$ cat src/rtl/sop_frame_sequencer.sv
// -----------------------------------------------------------------------------
// sop_frame_sequencer
//
// Frame controller for an external 4-tap sum-of-products datapath
//   final_sum = c11*x[n] + c12*x[n-1] + c21*x[n-2] + c22*x[n-3]
// whose output is registered once (SOP_LATENCY cycles from sop_data_in to
// sop_final_sum).
//
// Each frame clears the datapath delay line, streams frame_len samples that
// must arrive back-to-back, then feeds three zeros so the whole convolution
// (frame_len + 3 results) comes out. Every result is tagged with m_valid.
// Coefficients are written into a shadow bank at any time and copied into
// the active bank only when a frame is accepted.
//
// Optional feature (macro SOP_FRAME_CNT_EN): adds output frame_cnt[15:0],
// counting completed (non-aborted) frames, wrapping at 0xFFFF.
//
// Ports:
//   clk, rst            clock, asynchronous active-high reset
//   start, frame_len    frame request; length sampled on acceptance
//   busy, done          controller not idle; one-cycle end-of-frame/abort pulse
//   err_underrun        sticky underrun flag, cleared by the next accepted start
//   cfg_we/addr/data    shadow coefficient write (0=c11 1=c12 2=c21 3=c22)
//   s_valid/s_ready/s_data   sample input handshake (s_ready only in RUN)
//   sop_clr             datapath clear (drives the datapath reset)
//   sop_data_in         datapath sample input
//   sop_coef11..22      active coefficients
//   sop_final_sum       datapath result
//   m_valid, m_data     result stream (m_data is sop_final_sum)
// -----------------------------------------------------------------------------
module sop_frame_sequencer #(
  parameter int DATA_WIDTH  = 4,
  parameter int LEN_W       = 8,
  parameter int SOP_LATENCY = 1
) (
  input  logic                    clk,
  input  logic                    rst,
  input  logic                    start,
  input  logic [LEN_W-1:0]        frame_len,
  output logic                    busy,
  output logic                    done,
  output logic                    err_underrun,
  input  logic                    cfg_we,
  input  logic [1:0]              cfg_addr,
  input  logic [DATA_WIDTH-1:0]   cfg_data,
  input  logic                    s_valid,
  input  logic [DATA_WIDTH-1:0]   s_data,
  output logic                    s_ready,
  output logic                    sop_clr,
  output logic [DATA_WIDTH-1:0]   sop_data_in,
  output logic [DATA_WIDTH-1:0]   sop_coef11,
  output logic [DATA_WIDTH-1:0]   sop_coef12,
  output logic [DATA_WIDTH-1:0]   sop_coef21,
  output logic [DATA_WIDTH-1:0]   sop_coef22,
  input  logic [2*DATA_WIDTH+1:0] sop_final_sum,
  output logic                    m_valid,
  output logic [2*DATA_WIDTH+1:0] m_data
`ifdef SOP_FRAME_CNT_EN
  ,
  output logic [15:0]             frame_cnt
`endif
);

  localparam logic [LEN_W-1:0] CNT_ZERO   = {LEN_W{1'b0}};
  localparam logic [LEN_W-1:0] CNT_ONE    = {{(LEN_W-1){1'b0}}, 1'b1};
  localparam logic [LEN_W-1:0] FLUSH_LAST = LEN_W'(2'd2);
  // The drain waits one extra cycle for the tag flop that sits beside
  // sop_data_in, so done lands the cycle after the last m_valid.
  localparam logic [LEN_W-1:0] DRAIN_LAST = LEN_W'(SOP_LATENCY);

  typedef enum logic [2:0] {
    ST_IDLE  = 3'd0,
    ST_CLEAR = 3'd1,
    ST_RUN   = 3'd2,
    ST_FLUSH = 3'd3,
    ST_DRAIN = 3'd4,
    ST_ABORT = 3'd5
  } state_e;

  state_e                        state_q, state_d;
  logic [LEN_W-1:0]              len_q, len_d;
  logic [LEN_W-1:0]              cnt_q, cnt_d, cnt_inc;
  logic [3:0][DATA_WIDTH-1:0]    shadow_q, shadow_d;
  logic [3:0][DATA_WIDTH-1:0]    active_q, active_d;
  logic                          err_q, err_d;
  logic                          done_q, done_d;
  logic                          busy_q, busy_d;
  logic                          s_ready_q, s_ready_d;
  logic                          sop_clr_q, sop_clr_d;
  logic [DATA_WIDTH-1:0]         sop_data_q, sop_data_d;
  logic                          tag_q, tag_d;
  logic [SOP_LATENCY-1:0]        vpipe_q, vpipe_d;
  logic                          accept;
  logic                          push;
  logic                          flush_pipe;
  logic                          frame_complete;

  assign accept         = (state_q == ST_IDLE) && start && (frame_len != CNT_ZERO);
  assign cnt_inc        = cnt_q + CNT_ONE;
  assign frame_complete = (state_q == ST_DRAIN) && (state_d == ST_IDLE);

  // FSM state register
  always_ff @(posedge clk or posedge rst) begin
    if (rst) begin
      state_q <= ST_IDLE;
    end else begin
      state_q <= state_d;
    end
  end

  // FSM next-state logic
  always_comb begin
    state_d = state_q;
    case (state_q)
      ST_IDLE: begin
        if (accept) state_d = ST_CLEAR;
        else        state_d = ST_IDLE;
      end
      ST_CLEAR: state_d = ST_RUN;
      ST_RUN: begin
        // The datapath has no enable, so a missing sample ends the frame.
        if (!s_valid)              state_d = ST_ABORT;
        else if (cnt_inc == len_q) state_d = ST_FLUSH;
        else                       state_d = ST_RUN;
      end
      ST_FLUSH: begin
        if (cnt_q == FLUSH_LAST) state_d = ST_DRAIN;
        else                     state_d = ST_FLUSH;
      end
      ST_DRAIN: begin
        if (cnt_q == DRAIN_LAST) state_d = ST_IDLE;
        else                     state_d = ST_DRAIN;
      end
      ST_ABORT: state_d = ST_IDLE;
      default:  state_d = ST_IDLE;
    endcase
  end

  // FSM outputs, decoded one cycle ahead so every output comes from a flop
  always_comb begin
    busy_d    = (state_d != ST_IDLE);
    s_ready_d = (state_d == ST_RUN);
    sop_clr_d = (state_d == ST_CLEAR) || (state_d == ST_ABORT);
    done_d    = frame_complete || (state_q == ST_ABORT);
    push      = ((state_q == ST_RUN) && s_valid) || (state_q == ST_FLUSH);
    if ((state_q == ST_RUN) && s_valid) begin
      sop_data_d = s_data;
    end else begin
      sop_data_d = {DATA_WIDTH{1'b0}};
    end
  end

  // Frame bookkeeping: length, counter, coefficient banks, error, valid pipe
  always_comb begin
    len_d    = len_q;
    err_d    = err_q;
    active_d = active_q;
    shadow_d = shadow_q;
    vpipe_d  = vpipe_q;

    if (cfg_we) begin
      shadow_d[cfg_addr] = cfg_data;
    end else begin
      shadow_d = shadow_q;
    end

    // Active bank takes the shadow as it was before this cycle's write.
    if (accept) begin
      len_d    = frame_len;
      err_d    = 1'b0;
      active_d = shadow_q;
    end else if ((state_q == ST_RUN) && !s_valid) begin
      err_d = 1'b1;
    end else begin
      err_d = err_q;
    end

    // One counter serves RUN, FLUSH and DRAIN; it restarts on every transition.
    if (state_d != state_q) begin
      cnt_d = CNT_ZERO;
    end else if ((state_q == ST_RUN) || (state_q == ST_FLUSH) || (state_q == ST_DRAIN)) begin
      cnt_d = cnt_inc;
    end else begin
      cnt_d = CNT_ZERO;
    end

    // tag_q travels with sop_data_in; the pipe then matches the datapath latency.
    flush_pipe = (state_d == ST_ABORT) || (state_q == ST_ABORT);
    tag_d      = push && !flush_pipe;
    if (flush_pipe) begin
      vpipe_d = {SOP_LATENCY{1'b0}};
    end else begin
      vpipe_d[0] = tag_q;
      for (int i = 1; i < SOP_LATENCY; i++) begin
        vpipe_d[i] = vpipe_q[i-1];
      end
    end
  end

  // Registered datapath-control, status and coefficient state
  always_ff @(posedge clk or posedge rst) begin
    if (rst) begin
      len_q      <= CNT_ZERO;
      cnt_q      <= CNT_ZERO;
      shadow_q   <= {(4*DATA_WIDTH){1'b0}};
      active_q   <= {(4*DATA_WIDTH){1'b0}};
      err_q      <= 1'b0;
      done_q     <= 1'b0;
      busy_q     <= 1'b0;
      s_ready_q  <= 1'b0;
      sop_clr_q  <= 1'b0;
      sop_data_q <= {DATA_WIDTH{1'b0}};
      tag_q      <= 1'b0;
      vpipe_q    <= {SOP_LATENCY{1'b0}};
    end else begin
      len_q      <= len_d;
      cnt_q      <= cnt_d;
      shadow_q   <= shadow_d;
      active_q   <= active_d;
      err_q      <= err_d;
      done_q     <= done_d;
      busy_q     <= busy_d;
      s_ready_q  <= s_ready_d;
      sop_clr_q  <= sop_clr_d;
      sop_data_q <= sop_data_d;
      tag_q      <= tag_d;
      vpipe_q    <= vpipe_d;
    end
  end

`ifdef SOP_FRAME_CNT_EN
  logic [15:0] frame_cnt_q, frame_cnt_d;

  // Completed-frame counter next value (aborted frames are not counted)
  always_comb begin
    if (frame_complete) begin
      frame_cnt_d = frame_cnt_q + 16'd1;
    end else begin
      frame_cnt_d = frame_cnt_q;
    end
  end

  // Completed-frame counter register
  always_ff @(posedge clk or posedge rst) begin
    if (rst) begin
      frame_cnt_q <= 16'd0;
    end else begin
      frame_cnt_q <= frame_cnt_d;
    end
  end

  assign frame_cnt = frame_cnt_q;
`endif

  assign busy         = busy_q;
  assign done         = done_q;
  assign err_underrun = err_q;
  assign s_ready      = s_ready_q;
  assign sop_clr      = sop_clr_q;
  assign sop_data_in  = sop_data_q;
  assign sop_coef11   = active_q[0];
  assign sop_coef12   = active_q[1];
  assign sop_coef21   = active_q[2];
  assign sop_coef22   = active_q[3];
  assign m_valid      = vpipe_q[SOP_LATENCY-1];
  assign m_data       = sop_final_sum;

endmodule

$ cat config.mk
export PLATFORM = asap7
export DESIGN_NAME = sop_frame_sequencer
export DESIGN_NICKNAME = d
export VERILOG_FILES = /design/src/rtl/sop_frame_sequencer.sv
export SDC_FILE = /design/constraint.sdc
export NUM_CORES = 1
export LEC_CHECK = 0
export BUFFER_PORTS_ARGS = -buffer_cell BUFx2_ASAP7_75t_R
export CAP_MARGIN = 20
export CELL_PAD_IN_SITES_DETAIL_PLACEMENT = 0
export CELL_PAD_IN_SITES_GLOBAL_PLACEMENT = 1
export CORE_UTILIZATION = 48
export CORNER = BC
export DETAILED_ROUTE_END_ITERATION = 7
export GPL_TIMING_DRIVEN = 0
export PLACE_DENSITY = 0.94
export SYNTH_ARGS = -nofsm -noshare
export SYNTH_HDL_FRONTEND = slang
export SYNTH_SLANG_ARGS = --single-unit
$ cat constraint.sdc
# times in ps, capacitances in fF
create_clock -name clk -period 700 [get_ports clk]
set_input_delay 105 -clock clk [delete_from_list [all_inputs] [get_ports clk]]
set_output_delay 105 -clock clk [all_outputs]
set_load 10 [all_outputs]
==> results by stage, run 1 <==
Logic synthesis:
- After synthesis, flip-flops and latches occupy 53.4% of the total area.
- The fraction of the mapped netlist area in simple logic gates is 21.4%.
- The synthesized-area fraction occupied by adder cells is 0%.
- The portion of synthesized cell area occupied by the leading cell type is 53.4%.
- After synthesis, the largest family of logic cells by area is simple AND/OR/NAND/NOR gates.
- The cell type contributing the most total cell area after synthesis is DFFASRHQNx1.
- After synthesis, the netlist uses 27 different library cells.
- Synthesis produced a netlist whose cell count is 295.
- The compound-gate portion of the synthesized area is 12.8%.
- In the post-synthesis netlist, the biggest area contributors are DFFASRHQNx1 53%, OA21x2 10%, NAND2x1 8.6%.
- Summing every instance area after synthesis gives 44.0 µm².
- After synthesis the netlist holds a flip-flop and latch count of 62.
- The number of warning messages in the yosys log is 1.
- The xor/xnor cell area share of the yosys netlist is 3.68%.
- Dividing the synthesized area by the synthesized cell count gives 0.149 µm².

Placement:
- Routability-driven placement finished with a final weighted congestion of 0.561.
- Counting tap cells, the placed design contains a total of 485 instances.
- The count of buffers added on input and output ports is 58.
- The post-DP HPWL is 580 µm.

Detailed routing:
- Dividing the detail-routed via count by the number of cells gives 5.95.
- The overall via count from detail_route is 2974.
- The wire length after detailed routing is 774 µm.
- The violation count after the first detailed-routing iteration is 56.
- The number of nets with antenna violations after routing is 0.
- In the routed design, unresolved DRC markers number 0.
- The detail-routed net length per standard cell is 1.55 µm.
- The number of optimization iterations in the first detailed-route pass is 4.

Die:
- The vertical die dimension is 11.6 µm.
- The number of top-level design ports is 69.
- After floorplanning, the core was divided into 35 placement rows.
- The full die area is 134 µm².
- The die width is 11.6 µm.
- The starting density of the core is 49.0%.
- The core footprint is 89.8 µm².

GRT:
- The number of global-route vias before repair is 2863.
- The overall track demand over capacity in global routing is 7.25%.
- The largest net degree at the start of global routing is 42.
- The overflow left after global routing is 0.
- The first global-routing pass estimated 1280 µm of wire.

Critical path:
- The worst setup path is launched from a flop.
- The depth of the worst register-to-register path is 7.
- The worst setup path is captured at a flop.
- Along the worst path, the maximum fanout reaches 10.
- The required time at the endpoint of the critical path is 732 ps.
- The start-to-end type of the worst setup path is reg2reg.
- The worst path arrival time is 287 ps.

Clocking:
- TritonCTS created 9 clock buffers.
- The clock net sink count is 62.
- The number of gates given a new drive strength after cts is 0.
- TritonCTS built the clock tree.
- The clock-pin slew of the registers on the worst-case setup and hold paths is 27 ps.
- The count of hold-fix buffers inserted at cts is 0.
- The H-tree generated during clock tree synthesis spans 3 levels.
- The clock latency of the later-clocked register in the worst-skew pair is 46 ps.
- The number of buffers added for setup after CTS is 0.
- The clock tree root buffer cell is BUFx2.
- The number of buffers on the longest clock path is 2.

Timing:
- The setup TNS is 0 ps.
- The relative max-transition margin is 76.3%.
- The actual slew at the worst max-slew pin is 75.8 ps.
- The number of pins with negative max-slew slack in the final report is 0.
- The top achievable clock speed is 3910 MHz.
- Setup repair after global routing left no endpoint under its margin.
- The clock skew after layout is 4.38 ps.
- Setup violations remaining at the end of the flow were counted as 0.
- Of the available clock period, the critical path in the final layout requires 36.5%.
- The final critical-path required period is 255 ps.
- The count of final hold-check violations is 0.

Finish:
- 0 antenna diodes ended up in the layout.
- After the last flow step, the layout net total stands at 459.
- The share of final-layout standard cells stronger than drive strength 1 is 40.9%.
- The synthesis-to-finish area growth is 24.4%.
- For this run, the number of standard cells in the final layout without fillers is 500.

Pwr:
- Power spread over the standard cell area amounts to 11100 nW/µm².
- In this run the static leakage power is 27.4 nW.
- The worst-case IR drop observed on VDD is 2990 µV.
- The overall power consumption is 609 µW.

Flow run:
- The max-cap check violation count is 0.

Hold path:
- The cell depth of the worst hold path is 2.
- The worst hold path belongs to the class reg2reg.

Outcome:
- The flow ran to the end, and the final reports show no timing, DRC or antenna violations.
-- sequential cells by signal, summed over array words and instances (netlist names), 3 cells and up --
name,cells
sop_coef21,4
state_q,3
len_q,8
sop_data_in,4
sop_coef11,4
sop_coef22,4
shadow_q,16
cnt_q,8
sop_coef12,4
-- cell families after synthesis --
kind of cell	Yosys count
compound gates	54
xor+xnor	10
buf+inv	66
flops	62
other cells	1
simple gates	102
-- metal layers --
metal / GRT usage (%) / up-vias / routed length [µm]
M2: 14.7 / 1601 / 265
M5: 3.20 / 0 / 43
M3: 14.7 / 188 / 389
M7: 0 / - / 0
M6: 0 / 0 / 0
M4: 3.12 / 49 / 75
M1: - / 1136 / -
-- critical path, cell delays in order, from the launching register on --
cell         delay [ps]
DFFASRHQNx1          59
OR5x1                50
OR3x1                29
XOR2x2               29
XNOR2x1              16
OR4x1                16
BUFx6f               15
AND4x2               26
-- synth_stat cells (all sizes together) --
cell and n:
OR3 12, TIEHI 1, NAND2 43, OR2 4, AND4 6, OA211 1
INV 41, XOR2 5, OAI21 4, OA21 43, OR5 2, AO21 4
BUF 25, OR4 6, XNOR2 5, AOI211 1, NOR3 1, DFFASRHQN 62
AO22 1, AND5 2, AND2 10, AND3 12, NOR2 4
-- metrics by stage --
step	area, µm²	hold slack (ps)	utilization [%]	worst slack (ps)
finish	54.7	42.2	60.9	445
global route	54.7	43.7	60.9	441
CTS	54.7	42.2	60.9	446
detailed placement	53.2	41.5	59.3	430
global placement	52.9	40.9	58.9	430
floorplan	46.6	40.2	-	456
-- report_power, final --
group	switching, mW	internal (mW)
clock network	0.0514	0.0400
logic	0.187	0.120
registers	0.0259	0.184
total	0.264	0.345
-- final cells by class --
class	instances	area (µm²)
Sequential cell	62	23.5
Timing Repair Buffer	59	4.55
Multi-Input combinational cell	166	16.7
Tie cell	62	2.71
Inverter	41	1.81
Tap cell	70	2.04
Buffer	25	1.97
Clock buffer	11	1.12
Fill cell	470	35.1
Clock inverter	4	0.350
-- placed cells by master (no fill, tap or decap), drive strengths merged, types with 2 or more instances in the layout --
cell type   n
AND2       10
AND3       12
AND4        6
AND5        2
AO21        4
BUF        95
DFFASRHQN  62
INV        45
NAND2      43
NOR2        4
OA21       43
OAI21       4
OR2         4
OR3        12
OR4         6
OR5         2
TIEHI      62
XNOR2       5
XOR2        5
-- worst paths after layout --
check / startpoint / endpoint / slack [ps]
min reg2reg: tag_q$_DFF_PP0_ / m_valid$_DFF_PP0_ / 42
min: tag_q$_DFF_PP0_ / m_valid$_DFF_PP0_ / 42
max: cnt_q[3]$_DFF_PP0_ / s_ready$_DFF_PP0_ / 445
max reg2reg: cnt_q[3]$_DFF_PP0_ / s_ready$_DFF_PP0_ / 445
max in group asynchronous: rst / len_q[4]$_DFFE_PP0P_ / 571
min in group asynchronous: rst / sop_coef12[1]$_DFFE_PP0P_ / 71
(Power assumes the default switching activity.)
==> inputs of run 2 (changes only) <==
Settings changed: CORE_UTILIZATION 48 to 40, PLACE_DENSITY 0.94 to 0.84.
Clock period 700 ps to 220 ps, I/O delays scaled along.
==> results by stage, run 2 (synthesis gave the netlist of run 1 again) <==
Clocking:
- The tree built by TritonCTS fans out to 62 sinks.
- The clock latency of the later-clocked register in the worst-skew pair is 46 ps.
- The clock tree root buffer cell is BUFx2.
- In this run, CTS created clock tree buffers numbering 9.
- The clock-pin slew of the registers on the worst-case setup and hold paths is 22 ps.
- The clock passes through at most 2 buffers.
- The TritonCTS clock tree is built.
- The H-tree depth is 3.

Pwr:
- IR analysis of the VDD net gives a maximum drop of 15900 µV.
- In this run the power density over the cells is 35200 nW/µm².
- The design draws 1.99 mW.
- The analysis attributes to cell leakage a power of 29.2 nW.

Placement:
- The number of I/O port buffers is 58.
- The final weighted congestion in routability-driven placement is 0.551.
- The setup slack after placement is -29.7 ps.
- Detailed placement finished with a half-perimeter wire length of 596 µm.

Critical path:
- The count of buffer and inverter cells on the critical path is 2.
- The largest fanout on the critical path is 10.
- The critical path runs through a total of 8 cells.
- The worst setup path is captured at a flop.
- The critical path goes through BUFx6f, OR5x1, OR3x1, XOR2x2, XNOR2x1, OR4x1, BUFx6f, AND4x2.
- STA classifies the critical path startpoint as a flop.
- The required time at the endpoint of the critical path is 254 ps.
- The start-to-end type of the worst setup path is reg2reg.
- The family of cells with the greatest summed delay on the critical path is simple AND/OR/NAND/NOR gates.
- The cell that appears most often on the critical path is BUFx6f.
- The critical-path cell with the highest stage delay is DFFASRHQNx1.
- The longest individual stage delay on the worst path is 45 ps.
- For the worst flop-to-flop path, the logic depth is 8.
- Data on the critical path arrives at its endpoint at 271 ps.

Die:
- The full die area is 156 µm².
- The core footprint is 107 µm².
- The die width is 12.5 µm.
- Measured along the y axis, the die boundary spans 12.5 µm.
- The count of standard-cell rows is 38.
- For this configuration, the core starts out at a cell density of 41.1%.
- The number of top-level design ports is 69.

Outcome:
- The final reports fail on setup timing.
- The run finished, with violations left.

Timing:
- The actual slew at the worst max-slew pin is 99.5 ps.
- The setup TNS is -136 ps.
- The clock skew after layout is 4.77 ps.
- Setup repair after global routing could not meet its margin everywhere.
- The number of pins with negative max-slew slack in the final report is 0.
- The final critical-path share of the clock period is 108%.
- The count of final hold-check violations is 0.
- The final-report setup violation count is 10.
- Across all hold checks on the routed design, the worst slack comes to 3.95 ps.
- Static timing analysis puts the maximum clock frequency at 4210 MHz.
- The routed design could run at a clock period as short as 237 ps.
- Once routing completed, OpenROAD measured the worst setup slack at -17.5 ps.
- Measured against its own limit, the worst slew margin works out to 68.9%.

Finish:
- Cells fill 53.0% of the core in the end.
- The net count of the finished layout is 477.
- The top cell types in the final layout, fill and taps aside, are 102 x BUFx2, 62 x DFFASRHQNx1, 62 x TIEHIx1.
- From synthesis to final layout, the design area changed by 28.8%.
- The register with the most flip-flops in the layout has 16 of them.
- In the final layout, the registers with the most flip-flops are shadow_q x16, cnt_q x8, len_q x8.
- The repair_antennas step left the layout with diodes totalling 0.
- The share of final-layout standard cells stronger than drive strength 1 is 43.7%.
- shadow_q holds more flip-flops than any other register.
- The most common cell after layout, fill and taps aside is BUFx2.

GRT:
- The overall track demand over capacity in global routing is 6.61%.
- The largest net degree at the start of global routing is 35.
- The wire length of the first global-routing pass is 1300 µm.
- For this run the aggregate overflow at the end of global routing stands at 0.
- The number of global-route vias before repair was 2936.

Detailed routing:
- The detail-routed net length per standard cell is 1.52 µm.
- In the detailed route, the total length drawn on M4 is 81 µm.
- After detailed routing, the number of vias per cell comes to 5.66.
- The detail route stage leaves a number of antenna-violating nets equal to 0.
- The violation count after the first detailed-routing iteration is 69.
- The routed layout has 2971 vias.
- In the routed design, unresolved DRC markers number 0.
- For this block, wires on M2 add up to 280 µm.
- For this block, the routed nets add up to 797 µm of wire.
- The wire length on M3 is 391 µm.
- The number of optimization iterations in the first detailed-route pass is 4.

Flow run:
- Max-cap violations in this run came to 0.

Hold path:
- In this run the worst hold path is classified as in2reg.
- The worst hold path passes through 2 cells.
==> run 2: cell types whose count changed in the layout (fill, tap and decap cells not counted), sizes merged <==
cell	delta
INV	-3
BUF	+22
==> run 2: timing repair <==
item                                   in CTS  in global routing
hold buffers                                9                  1
endpoints found under the hold margin       9                  1
pin swaps                                   3                  4
setup endpoints to repair                  10                 10
resized for setup                           1                  0
setup buffers                               7                  1
==> run 2: layout make-up <==
cell class	instances	area (µm²)
Tie cell	62	2.71
Multi-Input combinational cell	166	16.7
Tap cell	76	2.22
Inverter	41	1.81
Clock buffer	15	1.68
Clock inverter	1	0.0875
Sequential cell	62	23.5
Buffer	25	1.97
Timing Repair Buffer	77	5.98
Fill cell	580	50.3
==> run 2: worst reg2reg max path: stages (launching register included) <==
cell         delay [ps]
DFFASRHQNx1          45
BUFx6f               17
OR5x1                35
OR3x1                25
XOR2x2               29
XNOR2x1              16
OR4x1                15
BUFx6f               16
AND4x2               27
==> run 2: power by group <==
group	switching [mW]	internal (mW)	total (mW)	leakage, nW
Combinational	0.599	0.397	0.996	20.6
Sequential	0.0794	0.587	0.666	7.29
Clock	0.152	0.180	0.332	1.38
Total	0.830	1.16	1.99	29.2
==> run 2: final timing paths <==
kind | startpoint | endpoint | slack, ps
min in group asynchronous | rst | sop_data_in[2]$_DFF_PP0_ | 4
min reg2reg | tag_q$_DFF_PP0_ | m_valid$_DFF_PP0_ | 41
max | cnt_q[0]$_DFF_PP0_ | s_ready$_DFF_PP0_ | -17
max reg2reg | cnt_q[0]$_DFF_PP0_ | s_ready$_DFF_PP0_ | -17
max in group asynchronous | rst | len_q[5]$_DFFE_PP0P_ | 154
min | cfg_data[3] | shadow_q[11]$_DFFE_PP0P_ | 4
==> run 2: metal layers <==
metal  vias to the layer above  track usage [%]  share of wire [%]
M1                        1173                -                  -
M2                        1605             13.1                 35
M3                         143             13.1                 49
M4                          50             3.46                 10
M5                           0             2.92                5.5
M6                           0                0                  0
M7                           -                0                  0
==> run 2: stage by stage <==
stage          cell area (µm²)  instances
2_1_floorplan             46.6        356
3_3_place_gp              53.1        490
3_5_place_dp              53.4        491
4_1_cts                   56.5        523
5_1_grt                   56.6        525
6_report                  56.6        525
==> inputs of run 3 (changes only) <==
Settings changed: PLACE_DENSITY 0.84 to 0.79.
==> results by stage, run 3 (synthesis gave the netlist of run 1 again) <==
GRT:
- The number of global-route vias before repair is 2943.
- The overflow left after global routing is 0.
- The overall track demand over capacity in global routing is 6.73%.
- The largest net degree at the start of global routing is 33.
- The first global-routing pass estimated 1320 µm of wire.

Timing:
- The actual slew at the worst max-slew pin is 109 ps.
- The final setup slack of the worst path is -14.0 ps.
- The count of final hold-check violations is 0.
- After layout, the worst path uses 106% of the clock period.
- On the final layout, the worst clock skew is 3.83 ps.
- Setup repair after global routing could not meet its margin everywhere.
- Across all hold checks on the routed design, the worst slack comes to 3.34 ps.
- The top achievable clock speed is 4270 MHz.
- The relative max-transition margin is 65.9%.
- The number of pins with negative max-slew slack in the final report is 0.
- The final-report setup violation count is 10.
- The worst path in the final design needs a cycle of 234 ps, including I/O delays and setup.

Die:
- The floorplan step defined a die boundary enclosing 156 µm².
- The vertical die dimension is 12.5 µm.
- The die width is 12.5 µm.
- For this design the top-level I/O count stands at 69.
- The count of standard-cell rows is 38.
- The core footprint is 107 µm².
- The starting density of the core is 41.1%.

Critical path:
- The required time at the endpoint of the critical path is 254 ps.
- STA classifies the critical path endpoint as a flop.
- STA classifies the critical path startpoint as a flop.
- For the worst setup path, the data arrival time is 268 ps.
- The critical path in this run is classified as reg2reg.
- Along the worst path, the maximum fanout reaches 10.

Finish:
- In the final layout, the registers with the most flip-flops are shadow_q x16, cnt_q x8, len_q x8.
- The number of antenna diodes in the final layout is 0.
- The most common cell after layout, fill and taps aside is BUFx2.
- In the layout the commonest cells are 102 x BUFx2, 62 x DFFASRHQNx1, 62 x TIEHIx1.
- The synthesis-to-finish area growth is 29.0%.
- The post-layout instance count excluding filler cells is 526.
- The area of the multi-input gates is 16.7 µm².
- Registers take 23.5 µm².
- The register with the most flip-flops in the layout has 16 of them.
- The share of final-layout standard cells stronger than drive strength 1 is 43.8%.
- The net count of the finished layout is 478.
- Fill cells in the final layout number 553.
- The final instance area is 56.7 µm².
- shadow_q holds more flip-flops than any other register.

Clocking:
- The clock latency of the later-clocked register in the worst-skew pair is 44 ps.
- The number of buffers on the longest clock path is 2.
- The TritonCTS clock tree is built.
- The tree built by TritonCTS fans out to 62 sinks.
- The H-tree depth is 3.
- The clock tree root buffer cell is BUFx2.
- Clock-pin slew was measured on the worst setup and hold paths at 25 ps.
- The number of CTS-inserted buffers is 9.

Placement:
- The area after detailed placement is 53.4 µm².
- Detailed placement ended at an HPWL of 592 µm.
- The setup slack after placement is -27.8 ps.
- The number of cells after detailed placement is 491.
- The final weighted congestion in routability-driven placement is 0.554.
- Buffers placed on the I/O ports in this run total 58.

Detailed routing:
- The wire length on M2 is 276 µm.
- Summed over all layers, the routed wires come to 799 µm.
- The overall via count from detail_route is 3000.
- The uppermost metal layer occupied by signal nets is M5.
- After detailed routing, the M3 layer carries 400 µm of wire.
- In the routed design, unresolved DRC markers number 0.
- In this run the remaining antenna-violating nets after routing total 0.
- The violation count after the first detailed-routing iteration is 100.
- The detail-routed net length per standard cell is 1.52 µm.
- The pre-antenna-repair detailed-routing pass consisted of 4 iterations.
- Detailed routing placed a total of 75 µm of wire on M4.
- The via count normalized by instance count is 5.70.

Hold path:
- The type of the most critical hold path is in2reg.

Pwr:
- The worst ir drop on vdd is 12300 µV.
- The leakage power is 29.4 nW.
- In this run the power density over the cells is 35200 nW/µm².
- The completed layout was analyzed and its total power is 2.00 mW.

Outcome:
- The checks that failed: setup timing.
- The run finished, with violations left.

Flow run:
- The max-cap check violation count is 0.
[run 3: worst max-delay path, stage by stage (launching register included)]
cell and delay (ps):
DFFASRHQNx1 47, BUFx3 19, OR3x2 29, XOR2x2 28, XNOR2x2 25, OR3x1 20, OR4x1 27, BUFx6f 17
NAND2x1 8
[run 3: worst paths after layout]
check                                   start                   endpoint  slack, ps  cells past startpoint
min in group asynchronous                 rst   err_underrun$_DFFE_PP0P_          8                      2
hold / removal                    cfg_data[2]    shadow_q[6]$_DFFE_PP0P_          3                      2
hold reg to reg               tag_q$_DFF_PP0_          m_valid$_DFF_PP0_         41                      2
setup reg to reg           cnt_q[1]$_DFF_PP0_       state_q[0]$_DFF_PP0_        -14                      8
setup / recovery           cnt_q[1]$_DFF_PP0_       state_q[0]$_DFF_PP0_        -14                      8
max in group asynchronous                 rst  sop_coef11[3]$_DFFE_PP0P_        149                      3
[run 3: stage by stage]
stage	setup TNS (ps)	utilization, %
final	-111	53.1
after floorplan	-123	-
after CTS	-110	52.4
after detailed placement	-233	50.0
after global routing	-144	53.1
after global placement	-231	49.6
[run 3: metal layers]
layer  up-vias  track usage [%]
M7           -                0
M6           0                0
M5           0             3.19
M4          55             2.75
M3         154             13.3
M2        1616             13.9
M1        1175                -
[run 3: area by class of cell]
cell class | count | share of cell area, %
Sequential cell | 62 | 41.4
Tap cell | 76 | 3.91
Multi-Input combinational cell | 166 | 29.4
Timing Repair Buffer | 78 | 10.7
Clock buffer | 15 | 3.03
Inverter | 41 | 3.19
Tie cell | 62 | 4.78
Clock inverter | 1 | 0.154
Buffer | 25 | 3.47
[run 3: power by group]
| group | switching [mW] | total (mW) | leakage [nW] | internal [mW] |
|---|---|---|---|---|
| Combinational | 0.602 | 0.995 | 20.7 | 0.393 |
| Clock | 0.153 | 0.337 | 1.41 | 0.184 |
| Sequential | 0.0783 | 0.665 | 7.29 | 0.587 |
| Total | 0.833 | 2.00 | 29.4 | 1.16 |
[run 3: what timing repair did]
| item | CTS | global route |
|---|---|---|
| hold buffers | 4 | 7 |
| pin swaps | 3 | 3 |
| setup buffers | 6 | 2 |
| cloned | 0 | 0 |
| resized for setup | 1 | 0 |
| endpoints found under the hold margin | 4 | 8 |
| endpoints found under the setup margin | 10 | 10 |
